### src/rtl/decod_pkg.sv
// -----------------------------------------------------------------------------
// decod_pkg
// Shared constants and types for the Hamming(7,4) decoder.
//
// Codeword bit ordering: bit [6] is Hamming position 1, bit [0] is position 7,
// so position p sits at bit index (CW_W - p).
// -----------------------------------------------------------------------------
package decod_pkg;

    localparam int CW_W   = 7;  // codeword width
    localparam int DATA_W = 4;  // decoded data width

    // Bit indices of each Hamming position inside a codeword vector.
    // Parity positions
    localparam int POS1_IDX = 6;
    localparam int POS2_IDX = 5;
    localparam int POS4_IDX = 3;
    // Data positions
    localparam int POS3_IDX = 4;
    localparam int POS5_IDX = 2;
    localparam int POS6_IDX = 1;
    localparam int POS7_IDX = 0;

    // {s4, s2, s1}; numerically equals the erroneous position, 0 = clean
    typedef logic [2:0] syndrome_t;

endpackage

### src/rtl/decod_syndrome.sv
// -----------------------------------------------------------------------------
// hamming_syndrome
// Purely combinational Hamming(7,4) syndrome generator.
//
// Ports
//   cw_in   in   7  received codeword (bit [6] = position 1)
//   syn_out out  3  {s4, s2, s1}; equals the erroneous position, 0 if none
// -----------------------------------------------------------------------------
module hamming_syndrome
    import decod_pkg::*;
(
    input  logic [CW_W-1:0] cw_in,
    output syndrome_t       syn_out
);

    logic s1;
    logic s2;
    logic s4;

    // Each check covers the positions whose index has that bit set.
    assign s1 = cw_in[POS1_IDX] ^ cw_in[POS3_IDX] ^ cw_in[POS5_IDX] ^ cw_in[POS7_IDX];
    assign s2 = cw_in[POS2_IDX] ^ cw_in[POS3_IDX] ^ cw_in[POS6_IDX] ^ cw_in[POS7_IDX];
    assign s4 = cw_in[POS4_IDX] ^ cw_in[POS5_IDX] ^ cw_in[POS6_IDX] ^ cw_in[POS7_IDX];

    assign syn_out = {s4, s2, s1};

endmodule

### src/rtl/decod.sv
// -----------------------------------------------------------------------------
// decod
// Single-error-correcting Hamming(7,4) decoder, one-cycle latency, fully
// pipelined. Double-bit errors are miscorrected as single errors.
//
// Optional feature macro: DECOD_ERR_CNT_EN adds the err_cnt port and a
// saturating corrected-error counter of width CNT_W.
//
// Handshake: in_vld qualifies data_h_in for one cycle; there is no ready,
// every cycle with in_vld=1 accepts a word. out_vld is in_vld delayed by one
// cycle and qualifies data_out/data_nib/syndrome/err. Those outputs hold
// their last value while out_vld=0.
//
// Ports
//   clk        in   1      clock, rising edge
//   rst        in   1      asynchronous active-high reset
//   data_h_in  in   7      received codeword (bit [6] = position 1)
//   in_vld     in   1      data_h_in valid
//   data_out   out  7      corrected codeword
//   data_nib   out  4      {pos3,pos5,pos6,pos7} of the corrected codeword
//   syndrome   out  3      {s4,s2,s1}
//   err        out  1      a bit was corrected
//   out_vld    out  1      outputs valid
//   err_cnt    out  CNT_W  corrected-error count (DECOD_ERR_CNT_EN only)
// -----------------------------------------------------------------------------
module decod
    import decod_pkg::*;
#(
    parameter int CNT_W = 16
) (
    input  logic              clk,
    input  logic              rst,
    input  logic [CW_W-1:0]   data_h_in,
    input  logic              in_vld,
    output logic [CW_W-1:0]   data_out,
    output logic [DATA_W-1:0] data_nib,
    output syndrome_t         syndrome,
    output logic              err,
`ifdef DECOD_ERR_CNT_EN
    output logic [CNT_W-1:0]  err_cnt,
`endif
    output logic              out_vld
);

    if (CNT_W < 1) begin : g_bad_cnt_w
        $error("decod: CNT_W must be at least 1");
    end

    syndrome_t         syn;
    logic [CW_W-1:0]   flip_mask;
    logic [CW_W-1:0]   corr_word;

    logic [CW_W-1:0]   data_out_d, data_out_q;
    logic [DATA_W-1:0] data_nib_d, data_nib_q;
    syndrome_t         syndrome_d, syndrome_q;
    logic              err_d,      err_q;
    logic              out_vld_d,  out_vld_q;

    hamming_syndrome u_syndrome (
        .cw_in   (data_h_in),
        .syn_out (syn)
    );

    // One-hot mask selecting the position named by the syndrome; an all-zero
    // syndrome matches no position, so a clean word passes unchanged.
    always_comb begin
        flip_mask = '0;
        for (int p = 1; p <= CW_W; p++) begin
            flip_mask[CW_W-p] = (syn == syndrome_t'(p));
        end
    end

    assign corr_word = data_h_in ^ flip_mask;

    always_comb begin
        data_out_d = data_out_q;
        data_nib_d = data_nib_q;
        syndrome_d = syndrome_q;
        err_d      = err_q;
        out_vld_d  = in_vld;
        if (in_vld) begin
            data_out_d = corr_word;
            // Data bits come from the corrected word, not the raw input.
            data_nib_d = {corr_word[POS3_IDX], corr_word[POS5_IDX],
                          corr_word[POS6_IDX], corr_word[POS7_IDX]};
            syndrome_d = syn;
            err_d      = (syn != '0);
        end
    end

    always_ff @(posedge clk or posedge rst) begin
        if (rst) begin
            data_out_q <= '0;
            data_nib_q <= '0;
            syndrome_q <= '0;
            err_q      <= 1'b0;
            out_vld_q  <= 1'b0;
        end else begin
            data_out_q <= data_out_d;
            data_nib_q <= data_nib_d;
            syndrome_q <= syndrome_d;
            err_q      <= err_d;
            out_vld_q  <= out_vld_d;
        end
    end

    assign data_out = data_out_q;
    assign data_nib = data_nib_q;
    assign syndrome = syndrome_q;
    assign err      = err_q;
    assign out_vld  = out_vld_q;

`ifdef DECOD_ERR_CNT_EN
    logic [CNT_W-1:0] err_cnt_d, err_cnt_q;

    // Saturating count of corrected words.
    always_comb begin
        err_cnt_d = err_cnt_q;
        if (in_vld && (syn != '0) && (err_cnt_q != {CNT_W{1'b1}})) begin
            err_cnt_d = err_cnt_q + 1'b1;
        end
    end

    always_ff @(posedge clk or posedge rst) begin
        if (rst) begin
            err_cnt_q <= '0;
        end else begin
            err_cnt_q <= err_cnt_d;
        end
    end

    assign err_cnt = err_cnt_q;
`endif

endmodule

### config.mk
export PLATFORM = ihp-sg13g2
export DESIGN_NAME = decod
export DESIGN_NICKNAME = d
export VERILOG_FILES = /design/src/rtl/decod_pkg.sv /design/src/rtl/decod_syndrome.sv /design/src/rtl/decod.sv
export SDC_FILE = /design/constraint.sdc
export NUM_CORES = 1
export LEC_CHECK = 0
export BUFFER_PORTS_ARGS = -buffer_cell sg13g2_buf_2
export CAP_MARGIN = 20
export CORE_AREA = 22 22 85 88
export CTS_BUF_LIST = sg13g2_buf_4 sg13g2_buf_8
export DETAILED_ROUTE_END_ITERATION = 6
export DIE_AREA = 0 0 107 110
export MAX_ROUTING_LAYER = Metal4
export PLACE_DENSITY = 0.55
export SLEW_MARGIN = 20
export SYNTH_ARGS = -nofsm -noshare
export SYNTH_HDL_FRONTEND = slang
export SYNTH_HIERARCHICAL = 1
export SYNTH_SLANG_ARGS = --single-unit
export TNS_END_PERCENT = 1
### constraint.sdc
create_clock -name clk -period 2.6 [get_ports clk]
set_input_delay 0.13 -clock clk [delete_from_list [all_inputs] [get_ports clk]]
set_output_delay 0.13 -clock clk [all_outputs]
set_load 0.02 [all_outputs]
==> results of run 1 <==
## sequential cells by signal, indices dropped and copies added, names as in the netlist
| name | count |
|---|---|
| data_out | 7 |
| err | 1 |
| out_vld | 1 |
| syndrome | 3 |
## routing by layer
| metal | vias up | global-route usage (%) | routed length [um] |
|---|---|---|---|
| Metal2 | 198 | 8.01 | 1390 |
| Metal4 | 0 | 0 | 0 |
| Metal3 | 0 | 4.14 | 952 |
| Metal5 | - | - | 0 |
| Metal1 | 287 | - | - |
## worst min path at each step
stage	startpoint	endpoint	depth (start not counted)
after floorplan	in_vld	out_vld$_DFF_PP0_	0
after global placement	data_out[2]$_DFFE_PP0P_	data_out[2]$_DFFE_PP0P_	2
after detailed placement	err$_DFFE_PP0P_	err$_DFFE_PP0P_	2
after CTS	in_vld	data_out[1]$_DFFE_PP0P_	2
after global routing	in_vld	data_out[1]$_DFFE_PP0P_	2
final	in_vld	data_out[1]$_DFFE_PP0P_	2
## Yosys cell counts
master           count  share of area, %
sg13g2_a21o_1        1               1.0
sg13g2_nand2b_1      2               1.5
sg13g2_buf_4         1               1.2
sg13g2_inv_1         3               1.3
sg13g2_mux2_1        2               2.9
sg13g2_inv_4         1              0.88
sg13g2_and2_1        2               1.5
sg13g2_a21oi_1       4               2.9
sg13g2_or4_2         2               2.6
sg13g2_a22oi_1       1              0.88
sg13g2_buf_1         7               4.1
sg13g2_xor2_1        6               7.0
sg13g2_xnor2_1       6               7.0
sg13g2_nor2_1        6               3.5
sg13g2_nand3b_1      3               3.1
sg13g2_nand4_1       1              0.88
sg13g2_buf_8         1               1.9
sg13g2_mux2_2        1               1.6
sg13g2_nand3_1       4               2.9
sg13g2_o21ai_1       2               1.5
sg13g2_dfrbpq_1     12                47
sg13g2_nand2_1       4               2.3
## through the flow
step	std cells	hold slack, ns	setup WS, ns
detailed placement	92	0.296	1.44
finish	95	0.135	1.61
CTS	95	0.134	1.61
floorplan	72	0.162	1.65
global placement	92	0.296	1.44
global route	95	0.148	1.51
## final cells by class
| cell class | count | area, um2 |
|---|---|---|
| Fill cell | 274 | 2590 |
| Inverter | 4 | 27.2 |
| Timing Repair Buffer | 29 | 256 |
| Multi-Input combinational cell | 47 | 535 |
| Clock buffer | 3 | 43.5 |
| Sequential cell | 12 | 588 |
## kinds of logic (layout without fill, tap and decap cells)
logic type | after synthesis | count (layout) | share of synthesized area, %
flops | 12 | 12 | 47.4
simple gates | 24 | 24 | 18.3
mux | 3 | 3 | 4.54
xor+xnor | 12 | 12 | 14.1
compound gates | 8 | 8 | 6.29
buf+inv | 13 | 36 | 9.37
## power by group
| group | internal [W] | switching [W] | total, W |
|---|---|---|---|
| sequential | 0.000286 | 0.0000119 | 0.000298 |
| combinational | 0.0000578 | 0.0000759 | 0.000134 |
| clock | 0.0000424 | 0.0000362 | 0.0000787 |
| total | 0.000386 | 0.000124 | 0.000511 |
==> results.yml, run 1 <==
clock_tree:
  clk_root_buffer_cell: "sg13g2_buf_4"
  postCtsHoldBufs: 0
  cts_post_setup_buffers_inserted: 0
  max-clock-path-buffers: 2
  cts.repair.resized: 0
  cts-buffers-inserted: 3
  cts_num_sinks: 12
  clk_transition_reported_paths_ns: 0.04
  ctsHtreeMaxLevel: 1
  clock_tree_from_tritoncts: "built"
  clkLatencyLatePin_ns: 0.17
hold_path:
  hold_path.class: "primary input to flip-flop"
die:
  floorplan.tapcells: 0
  initial_core_util_pct: 30.7
  floorplan.core_area_mm2: 0.00404
  ios: 26
  die-width_um: 107
  core.rowCount: 17
  die-height_um: 110
  die_area_mm2: 0.0118
sta:
  finalClockSkew_ns: 0
  finalHoldViolCount: 0
  slew_headroom_pct: 87.9
  max_slew.worst_pin.slew_ns: 0.304
  timing.setup.tns_ns: 0
  fin_crit_sh_pct: 38.1
  maxClockFrequency_mhz: 1010
  final.min_clock_period_ns: 0.992
  grt_setup_unrepaired: "false"
  finalMaxSlewViolations: 0
  setup_violations: 0
  drv_fanout: 0
placed_design:
  placedInstanceArea_mm2: 0.00141
  gp_congestion: 0.579
  dpl.hpwl_um: 2020
  port_buffers: 25
worst_setup_path:
  critical_path.n_buffers_inverters: 1
  rr_endpoint: "data_out[3]$_DFFE_PP0P_"
  worst-setup-path-type: "primary input to flip-flop"
  setup.worst_path.end: "data_out[6]$_DFFE_PP0P_"
  crit_path_top_delay_cell: "sg13g2_xnor2_1"
  timing.critical_path.from: "data_h_in[0]"
  ff2ff_setup_slack_ns: 2.16
  worst_path_largest_cell_delay_ns: 0.29
  crit_path_start_kind: "primary input"
  required_ns: 2.65
  cpLargestDelayFamily: "XOR/XNOR gates"
  endpoint_kind: "flip-flop"
  critical_path.cell_chain: "buf_2 > xor2_1 > xnor2_1 > nand2b_1 > or4_2 > nand3_1"
  critical_path_arrival_ns: 1.05
  worstPathMaxFanout: 8
  r2r-start: "data_out[3]$_DFFE_PP0P_"
  worst_r2r_path_depth: 2
  cp.depth: 6
power:
  leakage_power_nw: 167
  max-vdd-ir-drop_mv: 0.829
  total_power_w: 0.000511
  power_density_mw_per_mm2: 352
global_route:
  grt_max_degree: 9
  grt_use_total_pct: 4.06
  grt_pass1_wl_um: 3590
  antenna_found_initial: 0
  vias_in_the_first_global_route: 538
  overflow: 0
layout:
  post_route_cells_drive_above_1_share_pct: 33.7
  antennaDiodeCount: 0
  area_growth_pct: 17.0
  final_design_area_no_fill_mm2: 0.00145
  nNetsFinal: 107
  most-common-layout-cells: "sg13g2_buf_2 (25), sg13g2_dfrbpq_1 (12), sg13g2_nor2_1 (6), sg13g2_xor2_1 (6), sg13g2_xnor2_1 (6)"
  most_common_library_cell_in_the_layout_ignoring_fill_and_taps: "sg13g2_buf_2"
  fin_util_pct: 35.9
drt:
  first_iter_violations: 32
  drc: 0
  detail_route.vias_per_cell: 5.11
  vias: 485
  drt_pre_antenna_iters: 2
  post_drt_wl_per_cell_um: 24.6
  routed_wl_um: 2340
  antenna_left: 0
yosys:
  synth_sequential_area_ratio_pct: 47.4
  number_of_different_library_cells_in_the_post_synthesis_netlist: 22
  syn-cell-area_mm2: 0.00124
  postSynthCellCount: 72
  synth_fp_nets: 82
  synth_warnings: 4
  synthesized_area_divided_by_synthesized_cell_count_um2: 17.2
  register_bit_count_reported_by_yosys: 12
flow_run:
  maxCapViolCount: 0
status:
  outcome: "complete, no violations"
No activity file was read; power rests on OpenSTA's default activity.
==> run 2, diff against run 1 <==
Clock period 2.6 ns to 1 ns, I/O delays scaled along.
==> run 2 against run 1 <==
  * Sequential share of layout area decreased by 2.0 points
  * Count of clock-buffer cells in the layout unchanged
  * Clock skew unchanged
  * Die area unchanged
  * Total power increased to 2.6 times the previous value
  * Sequential cell count unchanged
  * Cell area increased by 5.3%
  * First-iteration DRC count decreased by 72%
  * Critical endpoint unchanged
  * Largest cell class unchanged
==> results.yml, run 2 (same netlist as run 1, synthesis figures left out) <==
clock_tree:
  cts-buffers-inserted: 3
  max-clock-path-buffers: 2
  clk_root_buffer_cell: "sg13g2_buf_4"
  cts.repair.resized: 0
  ctsHtreeMaxLevel: 1
  cts_num_sinks: 12
  cts_post_setup_buffers_inserted: 0
  clk_transition_reported_paths_ns: 0.05
  clkLatencyLatePin_ns: 0.17
  clock_tree_from_tritoncts: "built"
  postCtsHoldBufs: 0
sta:
  timing.setup.tns_ns: 0
  finalHoldViolCount: 0
  max_slew.worst_pin.slew_ns: 0.267
  finalMaxSlewViolations: 0
  slew_headroom_pct: 89.4
  fin_crit_sh_pct: 86.2
  drv_fanout: 0
  grt_setup_unrepaired: "false"
  setup_violations: 0
  final.min_clock_period_ns: 0.862
  maxClockFrequency_mhz: 1160
  finalClockSkew_ns: 0
worst_setup_path:
  timing.critical_path.from: "data_h_in[0]"
  crit_path_top_delay_cell: "sg13g2_xnor2_1"
  critical_path_arrival_ns: 0.91
  worst-setup-path-type: "primary input to flip-flop"
  worst_path_largest_cell_delay_ns: 0.27
  worst_r2r_path_depth: 2
  worstPathMaxFanout: 8
  endpoint_kind: "flip-flop"
  crit_path_start_kind: "primary input"
  required_ns: 1.05
  r2r-start: "data_out[0]$_DFFE_PP0P_"
  critical_path.cell_chain: "buf_2 > xor2_1 > xnor2_1 > nand2b_1 > or4_2 > nand3_1"
die:
  die_area_mm2: 0.0118
  floorplan.core_area_mm2: 0.00404
  initial_core_util_pct: 30.7
  die-height_um: 110
  ios: 26
  core.rowCount: 17
  floorplan.tapcells: 0
  die-width_um: 107
power:
  share_clk_of_total_power_pct: 15.2
  power.sequential.fraction_pct: 57.2
  leakage_power_nw: 163
  power.net_switching_w: 0.000328
  power.internal_w: 0.00102
  power_switching_share_pct: 24.2
  power_density_mw_per_mm2: 886
  power.combinational.fraction_pct: 27.5
  max-vdd-ir-drop_mv: 2.25
global_route:
  grt_use_metal2_pct: 7.84
  antenna_found_initial: 0
  busiest_metal_layer_after_global_routing: "Metal2"
  overflow: 0
  grt_use_total_pct: 4.09
  grt_pass1_wl_um: 3750
  grt_max_degree: 9
  metal4_usage_in_global_routing_pct: 0
  grt_util_metal3_pct: 4.36
  vias_in_the_first_global_route: 587
layout:
  num-fill-cells: 273
  multi_input_area_um2: 535
  most_common_library_cell_in_the_layout_ignoring_fill_and_taps: "sg13g2_buf_2"
  nNetsFinal: 117
  antennaDiodeCount: 0
  post_route_cells_drive_above_1_share_pct: 32.4
  largest_register_ffs: 7
  sequential_cell_area_um2: 588
  fin_util_pct: 37.8
  most-common-layout-cells: "sg13g2_buf_2 (27), sg13g2_dfrbpq_1 (12), sg13g2_buf_1 (12)"
  area_growth_pct: 23.1
placed_design:
  gp_congestion: 0.578
  port_buffers: 25
  dpl.hpwl_um: 2080
hold_path:
  hold_path.class: "primary input to flip-flop"
  hold_path_depth: 2
  hold_start: "in_vld"
drt:
  metal4WireLength_um: 4
  vias: 548
  drc: 0
  metal3_wirelength_from_detailed_routing_um: 1010
  routed_wl_um: 2370
  antenna_left: 0
  detail_route.wirelength.metal2_um: 1350
  drt_pre_antenna_iters: 2
  first_iter_violations: 9
  post_drt_wl_per_cell_um: 22.5
  detail_route.vias_per_cell: 5.22
flow_run:
  maxCapViolCount: 0
status:
  outcome: "complete, no violations"
==> run 2: changes by cell type in the layout (fill, tap and decap cells not counted), sizes merged <==
cell	previous run	this run
buf	32	42
==> run 2: metrics by stage <==
step / cell area [um2] / total power, W / setup slack, ns / hold slack (ns) / instances
2_1_floorplan: 1240 / 0.00102 / 0.125 / 0.0822 / 72
3_3_place_gp: 1480 / 0.00116 / -0.0291 / 0.232 / 102
3_5_place_dp: 1480 / 0.00116 / -0.0353 / 0.239 / 102
4_1_cts: 1530 / 0.00137 / 0.140 / 0.0587 / 105
5_1_grt: 1530 / 0.00142 / 0.0290 / 0.0803 / 105
6_report: 1530 / 0.00135 / 0.138 / 0.0568 / 105
==> run 2: worst paths after layout <==
check / slack [ns] / end
max in group asynchronous: 0.61 / data_out[5]$_DFFE_PP0P_
min in group asynchronous: 0.17 / syndrome[1]$_DFFE_PP0P_
hold reg to reg: 0.30 / err$_DFFE_PP0P_
setup / recovery: 0.14 / data_out[6]$_DFFE_PP0P_
setup reg to reg: 0.57 / data_out[0]$_DFFE_PP0P_
hold / removal: 0.06 / data_out[1]$_DFFE_PP0P_
==> run 2: critical path, delay by kind of cell <==
family,cells,cell delay [ns]
xor+xnor,2,0.42
simple gates,3,0.38
buf+inv,1,0.07
==> run 2: final cells by class <==
cell class              instances  share of cell area, %
clock buffers                   3                   2.85
inverters                       4                   1.78
multi-input cells              47                   35.1
flip-flops and latches         12                   38.5
repair buffers                 39                   21.8
==> run 2: per-layer routing <==
layer	up-vias	part of all wire [%]
Metal1	308	-
Metal2	238	57
Metal3	2	43
Metal4	0	0.17
Metal5	-	0
==> run 2: power groups by stage <==
stage,sequential (W),combinational (W),clock [W]
4_1_cts,0.000776,0.000382,0.000210
3_5_place_dp,0.000783,0.000381,0
5_1_grt,0.000783,0.000413,0.000226
2_1_floorplan,0.000826,0.000198,0
3_3_place_gp,0.000780,0.000378,0
6_report,0.000773,0.000372,0.000206
==> run 3, diff against run 2 <==
Settings changed: MAX_ROUTING_LAYER Metal4 to not set, PLACE_DENSITY 0.55 to 0.53, SLEW_MARGIN 20 to not set, SYNTH_HIERARCHICAL 1 to not set.
==> run 3 against run 2 <==
  * Fmax is 4.4% higher
  * Register-to-register slack is essentially flat
  * Cell area shrank 4.5%
  * Largest power group unchanged
  * Combinational power shrank 7.0%
  * Clock skew stayed put
  * Global-route usage fell by 1.3 points
  * Clock power about the same
  * Critical path depth grew 1
  * Sequential power fell by 2%
  * Synthesized cell count is 9.7% lower
  * Non-clock buffer count is 4 lower
  * Routed wire length is 4.9% lower
==> results.yml, run 3 <==
status:
  outcome: "complete, no violations"
drt:
  post_drt_wl_per_cell_um: 23.2
  drt_pre_antenna_iters: 4
  detail_route.wirelength.metal2_um: 1230
  drc: 0
  metal4WireLength_um: 26
  routed_wl_um: 2250
  antenna_left: 0
  first_iter_violations: 29
  metal3_wirelength_from_detailed_routing_um: 990
  detail_route.vias_per_cell: 5.32
  vias: 516
global_route:
  antenna_found_initial: 0
  grt_pass1_wl_um: 3460
  grt_max_degree: 9
  overflow: 0
  grt_use_total_pct: 2.81
  vias_in_the_first_global_route: 532
placed_design:
  port_buffers: 25
  placedInstanceArea_mm2: 0.00141
  detailedPlace.worstSlack_ns: -0.00954
  dpl.hpwl_um: 1920
  gp_congestion: 0.476
clock_tree:
  cts_post_setup_buffers_inserted: 0
  max-clock-path-buffers: 2
  cts-buffers-inserted: 3
  clkLatencyLatePin_ns: 0.17
  clock_tree_from_tritoncts: "built"
  clk_root_buffer_cell: "sg13g2_buf_4"
  postCtsHoldBufs: 0
  clk_transition_reported_paths_ns: 0.04
  cts.repair.resized: 0
  ctsHtreeMaxLevel: 1
  cts_num_sinks: 12
sta:
  grt_setup_unrepaired: "false"
  finalClockSkew_ns: 0
  finalHoldViolCount: 0
  worst_hold_slack_ns: 0.00868
  slew_headroom_pct: 88.7
  maxClockFrequency_mhz: 1210
  drv_fanout: 0
  final.min_clock_period_ns: 0.826
  setup_violations: 0
  max_slew.worst_pin.slew_ns: 0.285
  finalMaxSlewViolations: 0
  setup_ws_final_ns: 0.174
  fin_crit_sh_pct: 82.6
worst_setup_path:
  required_ns: 1.05
  endpoint_kind: "flip-flop"
  crit_path_start_kind: "primary input"
  worstPathMaxFanout: 4
  worst-setup-path-type: "primary input to flip-flop"
  timing.critical_path.from: "data_h_in[0]"
  r2r-start: "data_out[2]$_DFFE_PP0P_"
  critical_path_arrival_ns: 0.87
layout:
  area_growth_pct: 26.1
  multi_input_area_um2: 519
  antennaDiodeCount: 0
  nNetsFinal: 109
  most-common-layout-cells: "sg13g2_buf_2 (26), sg13g2_dfrbpq_1 (12), sg13g2_xnor2_1 (11), sg13g2_nor2_1 (10)"
  final_design_area_no_fill_mm2: 0.00146
  largest_register_ffs: 7
  sequential_cell_area_um2: 588
  most_common_library_cell_in_the_layout_ignoring_fill_and_taps: "sg13g2_buf_2"
  post_route_cells_drive_above_1_share_pct: 29.9
  num-fill-cells: 270
yosys:
  synth_warnings: 1
  postSynthCellCount: 65
  synthesized_area_divided_by_synthesized_cell_count_um2: 17.8
  number_of_different_library_cells_in_the_post_synthesis_netlist: 10
  yosys.area.top_type_share_pct: 50.9
  synth_sequential_area_ratio_pct: 50.9
  synth_fp_nets: 75
  syn-cell-area_mm2: 0.00116
  yosys-top-cells-count: "sg13g2_dfrbpq_1 (12), sg13g2_xnor2_1 (11), sg13g2_nor2_1 (10)"
  post_synthesis_cell_type_with_the_largest_combined_area: "sg13g2_dfrbpq_1"
  yosys.cell_count.top_type: "sg13g2_dfrbpq_1"
  synth.area.top_cells: "sg13g2_dfrbpq_1 (51%), sg13g2_xnor2_1 (14%), sg13g2_xor2_1 (7.5%), sg13g2_a21oi_1 (7.1%), sg13g2_nor2_1 (6.3%)"
  yosys_most_used_dff: "sg13g2_dfrbpq_1"
  register_bit_count_reported_by_yosys: 12
die:
  die_area_mm2: 0.0118
  initial_core_util_pct: 28.6
  core.rowCount: 17
  floorplan.tapcells: 0
  ios: 26
  floorplan.core_area_mm2: 0.00404
  die-height_um: 110
  die-width_um: 107
hold_path:
  hold_path.class: "primary input to flip-flop"
  hold_start: "in_vld"
flow_run:
  maxCapViolCount: 0
power:
  power_density_mw_per_mm2: 900
  leakage_power_nw: 167
  max-vdd-ir-drop_mv: 7.03
[run 3: changes by cell type in the layout (fill, tap and decap cells not counted), moves of 2 or more]
cell / change
sg13g2_xnor2_1: +5
sg13g2_or4_2: -2
sg13g2_nor2_1: +4
sg13g2_a21oi_1: +5
sg13g2_inv_1: -2
sg13g2_buf_1: -3
sg13g2_o21ai_1: -2
sg13g2_nand3b_1: -3
sg13g2_and2_1: -2
sg13g2_nor3_1: +3
sg13g2_nand2b_1: -2
sg13g2_nand2_1: -4
[run 3: cell families (layout without fill, tap and decap cells)]
| family | count (synthesis) | in the layout | synth area share [%] |
|---|---|---|---|
| XOR/XNOR | 17 | 17 | 21.4 |
| AND/OR/NAND/NOR | 17 | 17 | 11.8 |
| multiplexers | 3 | 3 | 4.71 |
| flip-flops | 12 | 12 | 50.9 |
| AO/OA/AOI/OAI | 9 | 9 | 7.06 |
| buffers and inverters | 7 | 39 | 4.24 |
[run 3: power breakdown]
part | total (W) | internal (W) | switching, W
logic | 0.000346 | 0.000150 | 0.000197
registers | 0.000761 | 0.000734 | 0.0000277
clock network | 0.000203 | 0.000110 | 0.0000924
total | 0.00131 | 0.000994 | 0.000317
[run 3: critical path, cell delays in order]
cell	delay (ns)
sg13g2_buf_2	0.06
sg13g2_buf_1	0.08
sg13g2_xnor2_1	0.13
sg13g2_xnor2_1	0.17
sg13g2_nor3_1	0.18
sg13g2_xnor2_1	0.13
sg13g2_a21oi_1	0.07
[run 3: routing by layer]
metal	track usage (%)	part of all wire (%)
Metal4	0	1.2
Metal5	0	0
Metal2	7.68	55
Metal3	3.98	44
[run 3: area by class of cell]
type | count | area share [%]
clock buffers | 3 | 2.99
inverters | 1 | 0.374
multi-input cells | 46 | 35.6
flip-flops and latches | 12 | 40.3
repair buffers | 35 | 20.7
[run 3: path summary, 6_finish.rpt]
check	to	slack (ns)	cells past startpoint
min reg2reg	data_out[5]$_DFFE_PP0P_	0.30	2
max reg2reg	data_out[2]$_DFFE_PP0P_	0.57	2
min	out_vld$_DFF_PP0_	0.009	1
max	data_out[5]$_DFFE_PP0P_	0.17	7
min in group asynchronous	out_vld$_DFF_PP0_	0.20	2
max in group asynchronous	data_out[0]$_DFFE_PP0P_	0.61	3
[run 3: metrics by stage]
stage	power, W	setup TNS [ns]	instances	util [%]
floorplan	0.000980	0	65	-
global placement	0.00112	-0.00543	94	35.0
CTS	0.00133	0	97	36.1
detailed placement	0.00113	-0.00954	94	35.0
finish	0.00131	0	97	36.1
global route	0.00138	0	97	36.1
